===== src/rtl/morse_seq_pkg.sv =====
// Shared types and letter table for the Morse shift-register sequencer.
package morse_seq_pkg;

  typedef enum logic [1:0] {
    IDLE  = 2'd0,
    LOAD  = 2'd1,
    SHIFT = 2'd2,
    DONE  = 2'd3
  } seq_state_e;

  localparam int SEQ_WIDTH = 12;

  // dot=1, dash=111, one 0 between elements, first element in bit 0
  localparam logic [11:0] PATTERN [0:7] = '{
    12'h01D,  // A .-
    12'h157,  // B -...
    12'h5D7,  // C -.-.
    12'h057,  // D -..
    12'h001,  // E .
    12'h175,  // F ..-.
    12'h177,  // G --.
    12'h055   // H ....
  };

endpackage


===== src/rtl/morse_shift_sequencer_rate_divider.sv =====
// Symbol-rate down-counter: pulses tick at 0 while running, then reloads DIV-1.
module rate_divider #(
  parameter int DIV = 25000000
) (
  input  logic clk,
  input  logic resetn,
  input  logic clear,
  input  logic run,
  output logic tick
);

  localparam int CW = (DIV > 1) ? $clog2(DIV) : 1;
  localparam logic [CW-1:0] RELOAD = CW'(DIV - 1);

  logic [CW-1:0] cnt_q, cnt_d;

  assign tick = run & ~clear & (cnt_q == '0);

  always_comb begin
    cnt_d = cnt_q;
    if (clear)
      cnt_d = RELOAD;
    else if (run)
      cnt_d = (cnt_q == '0) ? RELOAD : cnt_q - 1'b1;
  end

  always_ff @(posedge clk or negedge resetn) begin
    if (!resetn) cnt_q <= '0;
    else         cnt_q <= cnt_d;
  end

endmodule


===== src/rtl/morse_shift_sequencer.sv =====
// Sequences a serial shift register to send one Morse letter A-H.
// Optional MORSE_SEQ_REPEAT_EN: a start held high through DONE reloads the same letter.
module morse_shift_sequencer
  import morse_seq_pkg::*;
#(
  parameter int WIDTH = SEQ_WIDTH,
  parameter int DIV   = 25000000
) (
  input  logic             clk,
  input  logic             resetn,
  input  logic             start,
  input  logic             abort,
  input  logic [2:0]       sel,
  output logic [WIDTH-1:0] sr_data,
  output logic             sr_loadn,
  output logic             sr_enable,
  output logic             busy,
  output logic             done
);

  localparam int SW = $clog2(WIDTH + 1);

  seq_state_e       state_q, state_d;
  logic [2:0]       sel_q, sel_d;
  logic [SW-1:0]    shift_cnt_q, shift_cnt_d;
  logic [WIDTH-1:0] sr_data_q, sr_data_d;
  logic             sr_loadn_q, sr_loadn_d;
  logic             sr_enable_q, sr_enable_d;
  logic             busy_q, busy_d;
  logic             done_q, done_d;
  logic             start_q;
  logic             start_edge;
  logic             div_clear, div_run, tick;

  assign start_edge = start & ~start_q;

  // Counter is reloaded when LOAD is entered so its first tick lands DIV-1
  // cycles into LOAD; the registered enable then shows DIV cycles after LOAD.
  rate_divider #(.DIV(DIV)) u_rate_divider (
    .clk    (clk),
    .resetn (resetn),
    .clear  (div_clear),
    .run    (div_run),
    .tick   (tick)
  );

  // Outputs are computed for the state being entered, so they line up with state_q.
  always_comb begin
    state_d     = state_q;
    sel_d       = sel_q;
    shift_cnt_d = shift_cnt_q;
    sr_data_d   = sr_data_q;
    sr_loadn_d  = 1'b1;
    sr_enable_d = 1'b0;
    busy_d      = 1'b0;
    done_d      = 1'b0;
    div_clear   = 1'b0;
    div_run     = 1'b0;
    unique case (state_q)
      IDLE: begin
        if (start_edge) begin
          sel_d       = sel;
          state_d     = LOAD;
          sr_loadn_d  = 1'b0;
          sr_data_d   = WIDTH'(PATTERN[sel]);
          busy_d      = 1'b1;
          div_clear   = 1'b1;
          shift_cnt_d = '0;
        end
      end
      LOAD, SHIFT: begin
        if (abort) begin
          state_d    = IDLE;
          sr_loadn_d = 1'b0;
          sr_data_d  = '0;
          div_clear  = 1'b1;
        end else if (shift_cnt_q == SW'(WIDTH)) begin
          state_d = DONE;
          done_d  = 1'b1;
        end else begin
          state_d = SHIFT;
          busy_d  = 1'b1;
          div_run = 1'b1;
          if (tick) begin
            sr_enable_d = 1'b1;
            shift_cnt_d = shift_cnt_q + 1'b1;
          end
        end
      end
      DONE: begin
        state_d = IDLE;
`ifdef MORSE_SEQ_REPEAT_EN
        if (start && !abort) begin
          state_d     = LOAD;
          sr_loadn_d  = 1'b0;
          sr_data_d   = WIDTH'(PATTERN[sel_q]);
          busy_d      = 1'b1;
          div_clear   = 1'b1;
          shift_cnt_d = '0;
        end
`endif
      end
      default: state_d = IDLE;
    endcase
  end

  always_ff @(posedge clk or negedge resetn) begin
    if (!resetn) begin
      state_q     <= IDLE;
      sel_q       <= '0;
      shift_cnt_q <= '0;
      sr_data_q   <= '0;
      sr_loadn_q  <= 1'b1;
      sr_enable_q <= 1'b0;
      busy_q      <= 1'b0;
      done_q      <= 1'b0;
      start_q     <= 1'b0;
    end else begin
      state_q     <= state_d;
      sel_q       <= sel_d;
      shift_cnt_q <= shift_cnt_d;
      sr_data_q   <= sr_data_d;
      sr_loadn_q  <= sr_loadn_d;
      sr_enable_q <= sr_enable_d;
      busy_q      <= busy_d;
      done_q      <= done_d;
      start_q     <= start;
    end
  end

  assign sr_data   = sr_data_q;
  assign sr_loadn  = sr_loadn_q;
  assign sr_enable = sr_enable_q;
  assign busy      = busy_q;
  assign done      = done_q;

endmodule


===== config.mk =====
export PLATFORM = ihp-sg13g2
export DESIGN_NAME = morse_shift_sequencer
export DESIGN_NICKNAME = d
export VERILOG_FILES = /design/src/rtl/morse_seq_pkg.sv /design/src/rtl/morse_shift_sequencer_rate_divider.sv /design/src/rtl/morse_shift_sequencer.sv
export SDC_FILE = /design/constraint.sdc
export NUM_CORES = 1
export LEC_CHECK = 0
export BUFFER_PORTS_ARGS = -buffer_cell sg13g2_buf_2
export CAP_MARGIN = 20
export CORE_MARGIN = 22
export CORE_UTILIZATION = 55
export CTS_BUF_LIST = sg13g2_buf_8
export DETAILED_ROUTE_END_ITERATION = 10
export PLACE_DENSITY = 0.86
export SLEW_MARGIN = 20
export SYNTH_ARGS = -nofsm -noshare
export SYNTH_HDL_FRONTEND = slang
export SYNTH_SLANG_ARGS = --single-unit

===== constraint.sdc =====
create_clock -name clk -period 1.55 [get_ports clk]
set_clock_uncertainty 0.15 [all_clocks]
set_input_delay 0.2325 -clock clk [delete_from_list [all_inputs] [get_ports clk]]
set_output_delay 0.2325 -clock clk [all_outputs]
set_load 0.01 [all_outputs]

==> flow_summary.yaml, run 1 <==
die:
  start_util_pct: 55.7
  die_h_um: 128
  die_width_um: 128
  ioPinCount: 23
  tap_cells: 0
  coreArea_sq_mm: 0.00699
  die_area_sq_mm: 0.0164
  rows: 22
route:
  wirelength_mm: 6.38
  routed_via_density: 6.12
  drtPass1Iterations: 4
  drt_iter0_drc: 124
  ant_nets: 0
  drc_errors: 0
  num_vias: 1714
  wl_per_cell_um: 22.8
power:
  p_sw_mw: 0.451
  swShare_pct: 17.5
  p_comb_share_pct: 9.3
  total_power_mw: 2.58
  pwr-share-seq_pct: 62.9
  clkPwrFrac_pct: 27.8
  cellLeakagePower_nw: 182
  p_int_mw: 2.13
  max-vdd-ir-drop_v: 0.00322
  power.density_mw_per_mm2: 577
job:
  drv_cap: 0
timing:
  tightestPinTransition_ns: 0.294
  slew_headroom_pct: 88.3
  fin_tns_setup_ns: 0
  hold_viol: 0
  slew_viol_final: 0
  fanout_violations: 0
  fin_crit_ns: 1.48
  fmax_mhz: 675
  fin_ws_ns: 0.0678
  fin_hold_ws_ns: 0.122
  rsz0062_at_grt: "false"
  period_share_pct: 95.6
  setup_violations: 0
yosys:
  ys_types: 33
  synth_ff_type: "dfrbpq_1"
  syn_inst: 225
  synth_area_leaders: "dfrbpq_1, o21ai_1, nand2_1"
  yosysWarnings: 1
  yosysMostFrequentCell: "dfrbpq_1"
  synth_commonest_cells: "dfrbpq_1, o21ai_1, nand2_1, inv_1"
  ys_seq_elements: 44
  yosysTopAreaCell: "dfrbpq_1"
  synth_area_per_cell_sq_um: 17.3
  netlist.area_leader.share_pct: 55.4
  seq_area_frac_synth_pct: 55.4
  syn-cell-area_sq_mm: 0.00389
placement:
  port_buffers: 20
  place_area_sq_mm: 0.00416
  place_ws_ns: 0.0242
  gp_congestion: 0.479
  hpwl_mm: 4.64
  dpl.cell_count: 258
worst_setup_path:
  reg2reg_slack_ns: 0.07
  cp.arrival_ns: 1.38
  worstPathRequired_ns: 1.45
  timing.rr.end: "u_rate_divider.cnt_q[3]"
  r2r-start: "state_q[0]"
  cp_max_fo: 7
  reg2reg_depth: 8
  startpoint_type: "register"
  path_class: "reg2reg"
  crit_path_end_kind: "register"
  cp-endpoint: "u_rate_divider.cnt_q[3]"
  critPathLaunch: "state_q[0]"
final_layout:
  antenna_cells: 0
  drive_above_1_share_pct: 14.3
  syn2layout_area_growth_pct: 14.9
  stdcell_count: 280
  stdcell_area_sq_mm: 0.00447
  n_fill_cell: 348
  fin_util_pct: 64.0
  nNetsFinal: 285
clock_tree:
  cts_tree: "done"
  cts.clk_slew.worst_paths_ns: 0.03
  numCtsBuffers: 9
  clockBufferDepth: 2
  clock_sinks: 44
  clock-root-buffer: "buf_8"
  htree_levels: 3
  insertion_delay_ns: 0.17
global_route:
  track_usage_pct: 5.38
  grt_max_degree: 9
  grt_overflow: 0
  antenna_found_initial: 0
  grt_pass1_vias: 1644
  grt_pass1_wl_mm: 9.81
outcome:
  outcome: "finished, final reports clean"
hold_path:
  hold_class: "in2reg"
cell families (layout without fill, tap and decap cells):
group	count (synthesis)	after routing	synth area share [%]
xor+xnor	7	7	2.61
simple gates	98	98	23.8
flops	44	44	55.4
mux	2	2	0.932
compound gates	47	47	12.1
other cells	1	2	0.186
buf+inv	26	80	4.99
worst min path at each step:
stage,slack (ns),cells past startpoint,start,to
after detailed placement,0.13,2,sr_data[6],sr_data[6]
after global placement,0.12,2,sr_data[6],sr_data[6]
after CTS,0.002,1,start,start_q
after global routing,0.11,3,sel[2],sr_data[5]
final,0.12,3,sel[2],sr_data[5]
after floorplan,0.11,0,start,start_q
critical path, stage by stage (launching register included):
cell and delay [ns]:
dfrbpq_1 0.19, nand2b_1 0.10, a221oi_1 0.23, buf_2 0.17
buf_1 0.14, nand3_1 0.14, buf_1 0.11, xor2_1 0.10
nand2_1 0.04
layer usage:
layer / vias to the layer above / share of wire (%) / wire length [um] / GRT usage, %
Metal5: - / 0 / 0 / 0
Metal1: 908 / - / - / -
Metal2: 774 / 57 / 3650 / 14.9
Metal3: 32 / 40 / 2560 / 7.57
Metal4: 0 / 2.7 / 170 / 0
flip-flops by register name, summed over array words and instances (netlist names):
register and flops:
sr_data 8, sr_enable 1, sr_loadn 1, state_q 2
busy 1, start_q 1, u_rate_divider.cnt_q 25, shift_cnt_q 4
done 1
what timing repair did:
| action | in CTS | in global routing |
|---|---|---|
| endpoints found under the hold margin | 0 | 1 |
| setup endpoints to repair | 0 | 11 |
| hold buffers | 0 | 1 |
| resized for setup | 0 | 2 |
| setup buffers | 0 | 8 |
layout make-up:
type,count,area (sq um),area share [%]
multi-input cells,154,1530,34.3
clock buffers,9,212,4.75
inverters,13,70.8,1.58
flip-flops and latches,44,2160,48.2
clock inverters,4,21.8,0.487
repair buffers,54,463,10.3
tie cells,2,14.5,0.325
power by group through the flow:
stage          Combinational [mW]  Sequential [mW]  Clock, mW
2_1_floorplan               0.125             1.64          0
3_3_place_gp                0.235             1.63          0
3_5_place_dp                0.240             1.64          0
4_1_cts                     0.242             1.62      0.726
5_1_grt                     0.263             1.63      0.765
6_report                    0.240             1.62      0.716
placed cells by master (no fill, tap or decap):
cell type,instances
buf_8,10
and2_1,7
a21o_1,9
dlygate4sd3_1,1
mux2_1,2
nor2_1,12
or3_1,6
and3_1,3
nor4_2,2
nor4_1,2
a22oi_1,3
nor3_1,4
a221oi_1,1
or2_1,9
nor2_2,1
nand4_1,7
nand3_1,11
nand2_1,19
nor2b_1,2
inv_1,17
o21ai_1,22
xnor2_1,4
or3_2,1
a21oi_1,12
buf_1,27
and4_1,1
or2_2,1
nand2b_1,9
buf_2,25
or4_1,1
dfrbpq_1,44
xor2_1,3
tielo,2
Power figures use the tool's default switching activity.
==> run 2, diff against run 1 <==
--- a/config.mk
+++ b/config.mk
@@ -11,7 +11,7 @@
 export CORE_UTILIZATION = 55
 export CTS_BUF_LIST = sg13g2_buf_8
 export DETAILED_ROUTE_END_ITERATION = 10
-export PLACE_DENSITY = 0.86
+export PLACE_DENSITY = 0.78
 export SLEW_MARGIN = 20
 export SYNTH_ARGS = -nofsm -noshare
 export SYNTH_HDL_FRONTEND = slang
==> run 2 against run 1 <==
Against the previous run:
- critical path depth fell by 1
- clock-buffer cell count unchanged
- register-to-register slack improved by 0.02 ns
- maximum frequency grew 1.4%
- via count is 0.99% lower
- critical path type unchanged
- critical endpoint is now u_rate_divider.cnt_q[20]
==> flow_summary.yaml, run 2 (synthesis gave the netlist of run 1 again) <==
power:
  power.density_mw_per_mm2: 584
  p_comb_share_pct: 9.2
  p_int_mw: 2.13
  swShare_pct: 17.6
  clkPwrFrac_pct: 27.8
  max-vdd-ir-drop_v: 0.00580
  p_sw_mw: 0.454
  cellLeakagePower_nw: 186
  pwr-share-seq_pct: 63.0
  total_power_mw: 2.58
route:
  routed_via_density: 6.19
  drt_iter0_drc: 82
  drtPass1Iterations: 4
  wl_per_cell_um: 22.3
  num_vias: 1697
  ant_nets: 0
  drc_errors: 0
  wirelength_mm: 6.10
final_layout:
  final_cell_mix: "dfrbpq_1, buf_2, o21ai_1"
  final_common_cell: "dfrbpq_1"
  nNetsFinal: 279
  largest_register_ffs: 25
  fin_util_pct: 63.2
  drive_above_1_share_pct: 15.0
  syn2layout_area_growth_pct: 13.5
  antenna_cells: 0
  largest_register: "u_rate_divider.cnt_q"
worst_setup_path:
  slowest_delay_ns: 0.22
  cp_cell_sequence: "nand2b_1 > a221oi_1 > buf_2 > buf_1 > and4_1 > nand2_1 > a21o_1"
  path_class: "reg2reg"
  cp_max_fo: 7
  critPathSlowestCell: "dfrbpq_1"
  reg2reg_depth: 7
  crit_path_end_kind: "register"
  worstPathRequired_ns: 1.46
  startpoint_type: "register"
  cp.arrival_ns: 1.37
timing:
  fin_crit_ns: 1.46
  tightestPinTransition_ns: 0.325
  slew_viol_final: 0
  hold_viol: 0
  rsz0062_at_grt: "false"
  setup_violations: 0
  period_share_pct: 94.3
  fin_ws_ns: 0.0880
  fin_tns_setup_ns: 0
  fmax_mhz: 684
  slew_headroom_pct: 87.1
  fanout_violations: 0
clock_tree:
  htree_levels: 3
  clockBufferDepth: 2
  clock_sinks: 44
  cts.clk_slew.worst_paths_ns: 0.03
  cts_tree: "done"
  insertion_delay_ns: 0.17
  numCtsBuffers: 9
  clock-root-buffer: "buf_8"
die:
  rows: 22
  coreArea_sq_mm: 0.00699
  die_width_um: 128
  ioPinCount: 23
  tap_cells: 0
  start_util_pct: 55.7
  die_area_sq_mm: 0.0164
  die_h_um: 128
placement:
  port_buffers: 20
  place_ws_ns: 0.0420
  hpwl_mm: 4.65
  gp_congestion: 0.463
outcome:
  outcome: "finished, final reports clean"
hold_path:
  min_path_cells: 3
  hold_class: "in2reg"
global_route:
  grt-busiest-layer: "Metal2"
  antenna_found_initial: 0
  grt_use_metal4_pct: 0
  grt_pass1_vias: 1707
  grt_overflow: 0
  grt_max_degree: 9
  grt_pass1_wl_mm: 9.81
  use_metal3_pct: 8.32
  grtUsagemetal2_pct: 14.4
  track_usage_pct: 5.49
job:
  drv_cap: 0
## run 2: per-stage QoR
step / cells / instance area [sq um] / hold slack [ns]
2_1_floorplan: 226 / 3900 / 0.115
3_3_place_gp: 257 / 4140 / 0.125
3_5_place_dp: 257 / 4140 / 0.130
4_1_cts: 271 / 4390 / 0.113
5_1_grt: 274 / 4420 / 0.121
6_report: 274 / 4420 / 0.119
## run 2: cell type report
| cell class | count | area [sq um] |
|---|---|---|
| fillers | 352 | 2570 |
| flip-flops and latches | 44 | 2160 |
| multi-input cells | 154 | 1530 |
| repair buffers | 48 | 406 |
| clock buffers | 9 | 212 |
| inverters | 13 | 70.8 |
| clock inverters | 4 | 21.8 |
| tie cells | 2 | 14.5 |
## run 2: power groups by stage
| stage | clock (mW) | combinational (mW) | sequential, mW |
|---|---|---|---|
| floorplan | 0 | 0.125 | 1.64 |
| global placement | 0 | 0.232 | 1.63 |
| detailed placement | 0 | 0.235 | 1.64 |
| CTS | 0.728 | 0.237 | 1.63 |
| global route | 0.767 | 0.266 | 1.63 |
| finish | 0.718 | 0.237 | 1.63 |
## run 2: worst paths after layout
path                            startpoint                  endpoint  slack, ns
min in group asynchronous           resetn            shift_cnt_q[0]       0.16
worst min-delay path                sel[2]                sr_data[5]       0.12
worst max-delay path            state_q[1]  u_rate_divider.cnt_q[20]       0.09
worst max register to register  state_q[1]  u_rate_divider.cnt_q[20]       0.09
worst min register to register  sr_data[6]                sr_data[6]       0.13
max in group asynchronous           resetn  u_rate_divider.cnt_q[11]       0.73
## run 2: timing repair
item                                    CTS  global route
hold endpoints to repair                  1             0
endpoints found under the setup margin    0             7
gates resized for setup                   0             3
setup buffers                             0             3
hold buffers                              1             0
## run 2: per-layer routing
| metal | vias up | routed length [um] |
|---|---|---|
| Metal5 | - | 3 |
| Metal2 | 763 | 3420 |
| Metal1 | 901 | - |
| Metal4 | 2 | 134 |
| Metal3 | 31 | 2530 |
## run 2: critical path: cells and delay by family, from the launching register on
kind	cells	cell delay, ns
AOI/OAI and AO/OA	2	0.32
buffers and inverters	2	0.24
DFF	1	0.22
and+or+nand+nor	3	0.42
==> run 3, diff against run 2 <==
--- a/config.mk
+++ b/config.mk
@@ -9,7 +9,7 @@
 export CAP_MARGIN = 20
 export CORE_MARGIN = 22
 export CORE_UTILIZATION = 55
-export CTS_BUF_LIST = sg13g2_buf_8
+export CTS_BUF_LIST = sg13g2_buf_4 sg13g2_buf_8
 export DETAILED_ROUTE_END_ITERATION = 10
 export PLACE_DENSITY = 0.78
 export SLEW_MARGIN = 20
==> run 3 against run 2 <==
Against the previous run:
- sequential cell count stayed put
- worst hold slack got worse by 0.064 ns
- global-route usage decreased by 0.051 points
- register-to-register slack got worse by 0.03 ns
- setup slack got worse by 0.029 ns
- non-clock buffer count fell by 2
- combinational power increased by 2%
- highest routed layer is now Metal4
==> flow_summary.yaml, run 3 (synthesis gave the netlist of run 1 again) <==
timing:
  fanout_violations: 0
  tightestPinTransition_ns: 0.270
  fin_crit_ns: 1.49
  fmax_mhz: 671
  period_share_pct: 96.2
  slew_viol_final: 0
  slew_headroom_pct: 89.3
  setup_violations: 0
  fin_tns_setup_ns: 0
  rsz0062_at_grt: "true"
  hold_viol: 0
global_route:
  grt_overflow: 0
  grt_pass1_vias: 1696
  antenna_found_initial: 0
  grt_max_degree: 9
  track_usage_pct: 5.44
  grt_pass1_wl_mm: 9.72
route:
  drtPass1Iterations: 4
  ant_nets: 0
  num_vias: 1639
  drc_errors: 0
  wirelength_mm: 6.11
  drt_iter0_drc: 53
  wl_per_cell_um: 22.4
  routed_via_density: 6.03
final_layout:
  final_common_cell: "dfrbpq_1"
  final_cell_mix: "dfrbpq_1, buf_2, o21ai_1"
  syn2layout_area_growth_pct: 11.4
  stdcell_area_sq_mm: 0.00434
  fin_util_pct: 62.1
  largest_register_ffs: 25
  largest_register: "u_rate_divider.cnt_q"
  nNetsFinal: 277
  antenna_cells: 0
  drive_above_1_share_pct: 16.2
worst_setup_path:
  startpoint_type: "register"
  r2r-start: "state_q[1]"
  worstPathRequired_ns: 1.51
  reg2reg_slack_ns: 0.06
  timing.rr.end: "u_rate_divider.cnt_q[4]"
  crit_path_end_kind: "register"
  cp.arrival_ns: 1.45
  critPathLaunch: "state_q[1]"
  cp_max_fo: 8
  reg2reg_depth: 7
  path_class: "reg2reg"
power:
  pwr-share-seq_pct: 69.4
  p_int_mw: 1.91
  power.density_mw_per_mm2: 538
  clkPwrFrac_pct: 20.2
  cellLeakagePower_nw: 188
  max-vdd-ir-drop_v: 0.00633
  swShare_pct: 18.2
  total_power_mw: 2.33
  p_sw_mw: 0.424
  p_comb_share_pct: 10.4
die:
  die_width_um: 128
  die_h_um: 128
  tap_cells: 0
  ioPinCount: 23
  rows: 22
  die_area_sq_mm: 0.0164
  start_util_pct: 55.7
  coreArea_sq_mm: 0.00699
clock_tree:
  htree_levels: 3
  clockBufferDepth: 2
  insertion_delay_ns: 0.23
  clock_sinks: 44
  numCtsBuffers: 9
  cts_tree: "done"
  clock-root-buffer: "buf_4"
  cts.clk_slew.worst_paths_ns: 0.04
hold_path:
  hold_class: "in2reg"
  min_from: "sel[2]"
  min_path_cells: 3
  whs_endpoint: "sr_data[5]"
placement:
  gp_congestion: 0.463
  place_area_sq_mm: 0.00414
  port_buffers: 20
  hpwl_mm: 4.65
job:
  drv_cap: 0
outcome:
  outcome: "finished, final reports clean"
## run 3: changes by cell type in the layout (fill, tap and decap cells not counted)
cell / before / now
buf_1: 20 / 17
nand2_2: 0 / 1
buf_4: 0 / 10
a21oi_1: 12 / 11
buf_8: 9 / 0
nand2_1: 19 / 18
a21oi_2: 0 / 1
## run 3: critical path, stage by stage, from the launching register on
cell and delay, ns:
dfrbpq_1 0.23, nand2b_1 0.12, a221oi_1 0.20, buf_2 0.16
buf_2 0.13, nand3_1 0.16, o21ai_1 0.12, nand3_1 0.10
## run 3: worst max path at each step
stage | to | slack [ns] | cells past startpoint
4_1_cts | u_rate_divider.cnt_q[4] | 0.005 | 7
3_3_place_gp | u_rate_divider.cnt_q[4] | 0.09 | 7
6_report | u_rate_divider.cnt_q[4] | 0.06 | 7
2_1_floorplan | shift_cnt_q[1] | 0.13 | 7
3_5_place_dp | u_rate_divider.cnt_q[4] | 0.04 | 7
5_1_grt | u_rate_divider.cnt_q[4] | -0.02 | 7
## run 3: area by class of cell
cell class / count / area (sq um)
multi-input combinational: 154 / 1540
tie: 2 / 14.5
timing repair buffer: 46 / 399
sequential: 44 / 2160
clock inverter: 4 / 21.8
clock buffer: 9 / 131
inverter: 13 / 70.8
fill: 358 / 2650
## run 3: metal layers
metal	wire length [um]	vias up	share of wire [%]	track usage, %
Metal1	-	892	-	-
Metal2	3540	727	58	14.3
Metal3	2470	20	40	8.26
Metal4	96	0	1.6	0
Metal5	0	-	0	0
## run 3: per-stage QoR
stage                     hold slack [ns]  setup slack, ns  cells
after detailed placement            0.130           0.0420    257
final                              0.0548           0.0589    272
after global routing               0.0507          -0.0243    272
after floorplan                     0.115            0.128    226
after CTS                          0.0515          0.00488    271
after global placement              0.125           0.0874    257
## run 3: power groups by stage
stage	sequential, mW	combinational [mW]	clock, mW
global placement	1.63	0.232	0
CTS	1.62	0.237	0.481
floorplan	1.64	0.125	0
detailed placement	1.64	0.235	0
finish	1.62	0.242	0.472
global route	1.63	0.270	0.518
## run 3: timing repair
action / in CTS / in global routing
hold buffers: 1 / 0
endpoints found under the setup margin: 0 / 13
gates resized for setup: 0 / 7
endpoints found under the hold margin: 1 / 0
setup buffers: 0 / 1
